## src/rtl/prio_enc_rr.sv

```systemverilog
// rtl/prio_enc_rr.sv - parametrised fixed/round-robin priority encoder with valid/ready handshake
// One result register; a new request is accepted whenever the result slot is empty or being drained.
module prio_enc_rr #(
  parameter int N = 8,
  localparam int W = (N > 1) ? $clog2(N) : 1
) (
  input  logic         clk,
  input  logic         rst_n,
  input  logic         mode,
  input  logic [N-1:0] D,
  input  logic         in_valid,
  output logic         in_ready,
  output logic [W-1:0] Q,
  output logic         zero,
  output logic         multi,
  output logic         out_valid,
  input  logic         out_ready
);

  logic [W-1:0] q_q, q_d;
  logic [W-1:0] ptr_q, ptr_d;
  logic         zero_q, zero_d;
  logic         multi_q, multi_d;
  logic         out_valid_q, out_valid_d;

  logic [W-1:0] fix_idx, rr_hi_idx, rr_lo_idx;
  logic         any_set, hi_found, multi_c, capture;

  assign in_ready = !out_valid_q || out_ready;
  assign capture  = in_valid && in_ready;

  // Round-robin pick: lowest set bit at or above ptr, else lowest set bit overall.
  always_comb begin
    fix_idx   = '0;
    rr_hi_idx = '0;
    rr_lo_idx = '0;
    any_set   = 1'b0;
    hi_found  = 1'b0;
    multi_c   = 1'b0;
    for (int i = 0; i < N; i++) begin
      if (D[i]) begin
        if (any_set) multi_c = 1'b1;
        if (!any_set) rr_lo_idx = W'(i);
        if (!hi_found && (i >= int'(ptr_q))) begin
          hi_found  = 1'b1;
          rr_hi_idx = W'(i);
        end
        fix_idx = W'(i);
        any_set = 1'b1;
      end
    end
  end

  always_comb begin
    q_d         = q_q;
    zero_d      = zero_q;
    multi_d     = multi_q;
    out_valid_d = out_valid_q;
    ptr_d       = ptr_q;
    if (capture) begin
      out_valid_d = 1'b1;
      zero_d      = !any_set;
      multi_d     = multi_c;
      q_d         = mode ? (hi_found ? rr_hi_idx : rr_lo_idx) : fix_idx;
      // Wrap at N rather than 2^W so non-power-of-2 sizes never point past the last line.
      if (mode && any_set) ptr_d = (q_d == W'(N - 1)) ? '0 : q_d + W'(1);
    end else if (out_ready) begin
      out_valid_d = 1'b0;
    end
  end

  always_ff @(posedge clk) begin
    if (!rst_n) begin
      q_q         <= '0;
      zero_q      <= 1'b0;
      multi_q     <= 1'b0;
      out_valid_q <= 1'b0;
      ptr_q       <= '0;
    end else begin
      q_q         <= q_d;
      zero_q      <= zero_d;
      multi_q     <= multi_d;
      out_valid_q <= out_valid_d;
      ptr_q       <= ptr_d;
    end
  end

  assign Q         = q_q;
  assign zero      = zero_q;
  assign multi     = multi_q;
  assign out_valid = out_valid_q;

endmodule

```

## config.mk

```make
export PLATFORM = asap7
export DESIGN_NAME = prio_enc_rr
export DESIGN_NICKNAME = d
export VERILOG_FILES = /design/src/rtl/prio_enc_rr.sv
export SDC_FILE = /design/constraint.sdc
export NUM_CORES = 1
export LEC_CHECK = 0
export BUFFER_PORTS_ARGS = -buffer_cell BUFx2_ASAP7_75t_R
export CELL_PAD_IN_SITES_DETAIL_PLACEMENT = 1
export CELL_PAD_IN_SITES_GLOBAL_PLACEMENT = 2
export CORE_MARGIN = 1.2
export CORE_UTILIZATION = 35
export CORNER = WC
export CTS_CLUSTER_SIZE = 20
export DETAILED_ROUTE_END_ITERATION = 6
export PLACE_DENSITY_LB_ADDON = 0.1
export SKIP_CTS_REPAIR_TIMING = 1
export SYNTH_ARGS = -nofsm -noshare
export SYNTH_HDL_FRONTEND = slang
export SYNTH_SLANG_ARGS = --single-unit
```

## constraint.sdc

```tcl
# times in ps, capacitances in fF
create_clock -name clk -period 1220 [get_ports clk]
set_input_delay 244 -clock clk [delete_from_list [all_inputs] [get_ports clk]]
set_output_delay 244 -clock clk [all_outputs]
set_load 1 [all_outputs]
```

# [Word level (Yosys, flattened, before mapping)]
# Index checks and enable logic that the tools add are counted.
[op_classes] magnitude_cmp=7 mux=77 addsub=1 n_eq_ne=1 reduce_logical=19
[op_table] op="2-to-1 mux 3 bit" n=33
[op_table] op="2-to-1 mux 1 bit" n=44
[op_table] op=">= comparator 3 bit, first input constant" n=3
[op_table] op="logical AND 1 bit" n=8
[op_table] op="logical NOT 1 bit" n=8
[op_table] op=">= comparator 1 x 3 -> 1 bit, first input constant" n=2
[op_table] op=">= comparator 2 x 3 -> 1 bit, first input constant" n=2
[op_table] op="adder 3 x 1 -> 3 bit, second input constant" n=1
[op_table] op="equality test 3 bit, second input constant" n=1
[op_table] op="AND reduction 2 bit" n=1
[op_table] op="nonzero test 2 bit" n=1
[op_table] op="logical OR 1 bit" n=1
[totals] inputBits=13 reg_bits=9

# [Longest topological paths before layout]
# Gate-level depths: netlist (run 1).
[logic_depth] word_depth=33 mapped_depth=9 ltp_nobuf=7

# [Worst setup path after synthesis (run 1)]
# No wires, ideal clock.
[synth_path] path_kind="input to register" start="input port D[3]" end="register q_q[2], in the netlist Q[2]" t_required_ps=1212.1 t_arrival_ps=579.0 path_buffers=2 cell_stages=8 slack_ps=633.1 setup_time_ps=7.9 path_cell_list="BUFx6f OR3x1 AO32x1 OA21x2 OA211x2 AO21x1 OA211x2 BUFx6f"
[synth_via] elab_chain_cells=17
[synth_rtl] item="start, declared" line_no="10" rtl="input logic [N-1:0] D,"
[synth_rtl] item="2-to-1 mux 1 bit" line_no="41" rtl="if (D[i]) begin"
[synth_rtl] item="logical NOT 1 bit" line_no="44" rtl="if (!hi_found && (i >= int'(ptr_q))) begin"
[synth_rtl] item="logical AND 1 bit" line_no="44"
[synth_rtl] item="2-to-1 mux 1 bit" line_no="44"
[synth_rtl] item="2-to-1 mux 1 bit" line_no="41"
[synth_rtl] item="logical NOT 1 bit" line_no="44"
[synth_rtl] item="logical AND 1 bit" line_no="44"
[synth_rtl] item="2-to-1 mux 1 bit" line_no="44"
[synth_rtl] item="2-to-1 mux 1 bit" line_no="41"
[synth_rtl] item="logical NOT 1 bit" line_no="44"
[synth_rtl] item="logical AND 1 bit" line_no="44"
[synth_rtl] item="2-to-1 mux 3 bit or 2-to-1 mux 1 bit (tied branches)" line_no="44"
[synth_rtl] item="2-to-1 mux 3 bit or 2-to-1 mux 1 bit (tied branches)" line_no="41"
[synth_rtl] item="2-to-1 mux 3 bit" line_no="44"
[synth_rtl] item="2-to-1 mux 3 bit" line_no="41"
[synth_rtl] item="2-to-1 mux 3 bit" line_no="64" rtl="q_d = mode ? (hi_found ? rr_hi_idx : rr_lo_idx) : fix_idx;"
[synth_rtl] item="2-to-1 mux 3 bit *" line_no="64"
[synth_rtl] item="end signal, assigned" line_no="80" rtl="q_q <= q_d;"
[synth_rtl] item="end, declared" line_no="20" rtl="logic [W-1:0] q_q, q_d;"
# Mark *: on every way between the ends. The rest lies on a longest branch, timed or not.
# A chain may end at the register's enable or synchronous reset.

# [Final worst setup path (run 1)]
[layout_path] start="input port out_ready" end="output port in_ready"
[layout_via] elab_chain_cells=1
[layout_rtl] item="start, declared" line_no="17" rtl="input logic out_ready"
[layout_rtl] item="logical OR 1 bit" line_no="29" rtl="assign in_ready = !out_valid_q || out_ready;"
[layout_rtl] item="end, declared" line_no="12" rtl="output logic in_ready,"
# No other way between the ends.

==> results of run 1 <==
-- state kept, by name, summed over array words and instances (netlist names) --
name	cells
multi	1
zero	1
out_valid	1
ptr_q	3
Q	3
-- layout make-up --
type,count,area [µm²]
fillers,263,19.0
repair buffers,19,1.39
clock buffers,4,0.292
well taps,42,1.22
flip-flops and latches,9,2.62
multi-input cells,82,8.37
inverters,17,0.744
-- cells in the final DEF, fill, tap and decap left out --
cell type and count:
AOI211x1_ASAP7_75t_R 2, OR4x1_ASAP7_75t_R 1, OA22x2_ASAP7_75t_R 1, NOR2x1_ASAP7_75t_R 3
AND4x1_ASAP7_75t_R 2, AND3x1_ASAP7_75t_R 1, OA211x2_ASAP7_75t_R 6, NOR3x1_ASAP7_75t_R 2
AOI21x1_ASAP7_75t_R 4, AO21x1_ASAP7_75t_R 18, OAI21x1_ASAP7_75t_R 2, MAJx2_ASAP7_75t_R 1
XNOR2x2_ASAP7_75t_R 1, OR3x1_ASAP7_75t_R 10, BUFx2_ASAP7_75t_R 23, OR2x2_ASAP7_75t_R 7
AND2x2_ASAP7_75t_R 2, AO221x1_ASAP7_75t_R 1, DFFHQNx1_ASAP7_75t_R 9, NAND2x1_ASAP7_75t_R 5
AO32x1_ASAP7_75t_R 4, INVx1_ASAP7_75t_R 17, OA21x2_ASAP7_75t_R 9
-- worst min-delay path, delay by kind of cell, from the launching register on --
kind | cells | cell delay, ps
compound gates | 1 | 34
buf+inv | 1 | 15
flops | 1 | 73
-- cell families after synthesis --
| logic type | after synthesis | synth area share |
|---|---|---|
| XOR/XNOR | 1 | 0.0127 |
| AND/OR/NAND/NOR | 33 | 0.243 |
| buffers and inverters | 27 | 0.132 |
| adder cells (fa/ha/maj) | 1 | 0.0104 |
| AO/OA/AOI/OAI | 47 | 0.395 |
| flip-flops | 9 | 0.207 |
-- metal layers --
metal  vias to the layer above  part of all wire
M1                         438                 -
M2                         586              0.41
M3                          56              0.44
M4                          15             0.076
M5                           0             0.066
M6                           0                 0
M7                           -                 0
-- power breakdown --
group          switching, mW  internal (mW)
logic                0.00387        0.00413
registers           0.000535        0.00757
clock network        0.00235        0.00258
-- through the flow --
| stage | std cells | hold WS (ps) | cell area [µm²] |
|---|---|---|---|
| 2_1_floorplan | 118 | 107 | 12.7 |
| 3_3_place_gp | 169 | 99.9 | 14.3 |
| 3_5_place_dp | 169 | 101 | 14.3 |
| 4_1_cts | 173 | 102 | 14.6 |
| 5_1_grt | 173 | 108 | 14.6 |
| 6_report | 173 | 101 | 14.6 |
-- how the worst max path moves through the flow --
stage | start | to | slack [ps] | cells after the start
floorplan | D[3] | Q[2]$_SDFFE_PN0P_ | 633 | 8
global placement | D[3] | ptr_q[2]$_SDFFE_PN0P_ | 611 | 8
detailed placement | D[3] | ptr_q[2]$_SDFFE_PN0P_ | 604 | 8
CTS | out_ready | in_ready | 617 | 3
global route | out_ready | in_ready | 613 | 3
finish | out_ready | in_ready | 617 | 3
==> results.yml, run 1 <==
synth:
  synth.avg_cell_area_um2: 0.107
  syn-num-nets: 131
  synth.cells.most_frequent: "AO21x1_ASAP7_75t_R (18), INVx1_ASAP7_75t_R (17), OR3x1_ASAP7_75t_R (10)"
  synthArstFlopShare: 0
  synth_seq_area_share: 0.207
  syn-instance-count: 118
  yosysMostFrequentCell: "AO21x1_ASAP7_75t_R"
  synth_top_area_cell: "DFFHQNx1_ASAP7_75t_R"
  ys_dominant_reg_cell: "DFFHQNx1_ASAP7_75t_R"
  synth_top_area_share: 0.207
  synth_cell_types: 26
  register_bit_total_from_synthesis: 9
  post_synth_instance_area_um2: 12.7
  synth_warnings: 1
  post_synth_main_area_contributors: "DFFHQNx1_ASAP7_75t_R (21%), AO21x1_ASAP7_75t_R (12%), OA21x2_ASAP7_75t_R (7.2%)"
power:
  power-per-cell-area_nw_per_um2: 1450
  power_total_mw: 0.0212
  vdd.ir_drop.worst_mv: 0.335
  total_leakage_power_nw: 152
grt:
  m2_usage: 0.119
  use_m4: 0.0215
  global_route.usage.total: 0.0532
  busiest_layer: "M2"
  grt_pass1_wl_um: 478
  gr-total-overflow: 0
  via_count_of_the_first_global_routing_pass: 1099
  use_m3: 0.0978
  largest_net_degree_at_the_start_of_global_routing: 11
timing:
  report.final.hold_viol_count: 0
  timing.setup.tns_ps: 0
  final.setup.worst_slack_ps: 617
  setup_viol: 0
  finalCriticalPeriod_ps: 603
  max_slew_headroom: 0.642
  post-route-period-util: 0.494
  worst_pin_slew_ps: 115
  setup_repair_after_global_routing_missed_its_margin: "false"
  fin_skew_ps: 2.80
  max_freq_mhz: 1660
  slew_viol_final: 0
route:
  post-route-drc-count: 0
  wl_m4_um: 22
  routed-via-count: 1095
  drt.antenna.violating_nets: 0
  avgRoutedWirePerCell_um: 1.66
  drt-initial-drc-count: 22
  finalWirelength_um: 288
  route.m3.wl_um: 128
  routed_via_density: 6.33
  m2_length_um: 117
  drtPass1Iterations: 2
placed_design:
  hpwlAfterDp_um: 233
  place_congestion: 0.501
  portBuffers: 19
  placement.setup.worst_slack_ps: 604
final_layout:
  areaGrowthSynthToFinish_pct: 15.5
  post-route-util: 0.435
  num_antenna_cells: 0
  share_of_cells_above_drive_strength_1: 0.382
  number_of_nets_in_the_finished_design: 145
critical_path:
  reg2reg_end: "ptr_q[2]$_SDFFE_PN0P_"
  critical_path_arrival_ps: 359
  critical_path.cell_chain: "BUFx2 > OR2x2 > BUFx2"
  r2r_cells: 7
  crit_required_ps: 976
  cp.buffers_inverters: 2
  startpoint_type: "input pin"
  timing.reg2reg.setup_slack_ps: 779
  reg2reg_from: "ptr_q[0]$_SDFFE_PN0P_"
  cpLargestDelayFamily: "buffers and inverters"
  stage_delay_of_the_slowest_cell_on_the_critical_path_ps: 50
  crit_path_frequent_cell: "BUFx2_ASAP7_75t_R"
  timing.critical_path.slowest_stage_cell: "OR2x2_ASAP7_75t_R"
  crit_type: "input pin to output port"
  path_max_fanout: 8
  critical_path.endpoint_type: "output port"
cts:
  clock_latency_ps: 56
  cts-buffers-inserted: 3
  clk_root_buffer_cell: "BUFx2_ASAP7_75t_R"
  cts_sinks: 9
  clkSlewWorstSetupHoldPaths_ps: 28
  cts_tree: "done"
  cts_max_path_buffers: 2
  cts_max_level: 1
job:
  max-cap-violations: 0
die:
  die_area_um2: 70.8
  io_pins: 20
  initial_core_util: 0.376
  floorplan.die.height_um: 8.42
  std_cell_rows: 21
  core_region_area_um2: 33.7
  fp.dieW_um: 8.42
worst_hold_path:
  hold_path.startpoint: "multi$_SDFFE_PN0P_"
  hold-path-cell-count: 2
  worstHoldEndpoint: "multi$_SDFFE_PN0P_"
  holdCritPathClass: "flop to flop"
status:
  status: "completed"
Power figures use the tool's default switching activity.
==> run 2, diff against run 1 <==
- CORE_UTILIZATION: 35 -> 33
- clock period: 1220 -> 615 ps (I/O delays scaled with it)
==> results.yml, run 2 (synthesized netlist as in run 1, its figures left out) <==
die:
  io_pins: 20
  core_region_area_um2: 36.2
  fp.dieW_um: 8.60
  std_cell_rows: 22
  initial_core_util: 0.350
  die_area_um2: 73.9
  floorplan.die.height_um: 8.60
route:
  avgRoutedWirePerCell_um: 1.52
  finalWirelength_um: 266
  routed_via_density: 5.95
  drtPass1Iterations: 3
  post-route-drc-count: 0
  drt-initial-drc-count: 41
  routed-via-count: 1042
  drt.antenna.violating_nets: 0
critical_path:
  critical_path.endpoint_type: "flop"
  critical_path.startpoint: "ptr_q[0]$_SDFFE_PN0P_"
  critical_path_arrival_ps: 482
  crit_type: "flop to flop"
  path_max_fanout: 8
  reg2reg_from: "ptr_q[0]$_SDFFE_PN0P_"
  startpoint_type: "flop"
  crit_required_ps: 654
power:
  power-per-cell-area_nw_per_um2: 2830
  total_leakage_power_nw: 152
  vdd.ir_drop.worst_mv: 0.781
cts:
  cts_max_path_buffers: 2
  clkSlewWorstSetupHoldPaths_ps: 27
  clk_root_buffer_cell: "BUFx2_ASAP7_75t_R"
  cts_sinks: 9
  clock_latency_ps: 57
  cts_tree: "done"
  cts_max_level: 1
  cts-buffers-inserted: 3
placed_design:
  dpl.cell_count: 171
  portBuffers: 19
  place_congestion: 0.491
  hpwlAfterDp_um: 221
  place_area_um2: 14.4
timing:
  timing.setup.tns_ps: 0
  post-route-period-util: 0.720
  setup_viol: 0
  report.final.hold_viol_count: 0
  fin_skew_ps: 3.31
  finalCriticalPeriod_ps: 443
  worst_pin_slew_ps: 116
  max_freq_mhz: 2260
  max_slew_headroom: 0.639
  slew_viol_final: 0
  setup_repair_after_global_routing_missed_its_margin: "false"
final_layout:
  areaGrowthSynthToFinish_pct: 16.0
  layout_commonest_cell: "BUFx2_ASAP7_75t_R"
  final_design_area_no_fill_um2: 14.7
  area.sequential_um2: 2.62
  share_of_cells_above_drive_strength_1: 0.382
  number_of_nets_in_the_finished_design: 145
  mostFrequentLayoutCells: "BUFx2_ASAP7_75t_R (23), AO21x1_ASAP7_75t_R (18), INVx1_ASAP7_75t_R (17), OR3x1_ASAP7_75t_R (10)"
  multi_input_comb_area_um2: 8.37
  filler_cell_count: 260
  fin_cells: 175
  num_antenna_cells: 0
grt:
  global_route.usage.total: 0.0467
  use_m4: 0.0103
  via_count_of_the_first_global_routing_pass: 1074
  m2_usage: 0.0939
  gr-total-overflow: 0
  use_m3: 0.0949
  grt_pass1_wl_um: 460
  busiest_layer: "M3"
  largest_net_degree_at_the_start_of_global_routing: 11
job:
  max-cap-violations: 0
status:
  status: "completed"
worst_hold_path:
  hold_path.startpoint: "multi$_SDFFE_PN0P_"
  holdCritPathClass: "flop to flop"
run 2: cell counts in the layout (fill, tap and decap cells not counted):
Identical to the previous run, type by type.
run 2: through the flow:
step                setup WS (ps)  hold WS, ps  utilization  power [mW]
floorplan                     149          107            -      0.0298
global placement              127         99.6        0.397      0.0325
detailed placement            121          101        0.397      0.0325
CTS                           171          101        0.405      0.0421
global route                  154          107        0.405      0.0435
finish                        172          100        0.405      0.0416
run 2: cell type report:
type,instances,area share
multi-input cells,82,0.569
flip-flops and latches,9,0.179
repair buffers,19,0.0942
well taps,44,0.0873
inverters,17,0.0506
clock buffers,4,0.0198
run 2: final timing paths:
path                            cells past startpoint  slack, ps                     to
worst max-delay path                                7        172  ptr_q[2]$_SDFFE_PN0P_
worst min-delay path                                2        100     multi$_SDFFE_PN0P_
worst max register to register                      7        172  ptr_q[2]$_SDFFE_PN0P_
worst min register to register                      2        100     multi$_SDFFE_PN0P_
run 2: report_power, final:
group          internal, mW  switching [mW]  leakage (nW)
registers            0.0150         0.00107          25.4
logic               0.00819         0.00745           123
clock network       0.00511         0.00462          3.77
total                0.0283          0.0131           152
run 2: per-layer routing:
layer,up-vias,routed length (µm)
M3,34,127
M1,438,-
M4,10,14
M2,560,111
M7,-,0
M6,0,0
M5,0,13
run 2: critical path, stage by stage (launching register included):
cell	delay (ps)
DFFHQNx1_ASAP7_75t_R	119
OR3x1_ASAP7_75t_R	61
AO32x1_ASAP7_75t_R	51
OA21x2_ASAP7_75t_R	47
OA211x2_ASAP7_75t_R	50
AO21x1_ASAP7_75t_R	43
AND4x1_ASAP7_75t_R	31
NOR3x1_ASAP7_75t_R	21
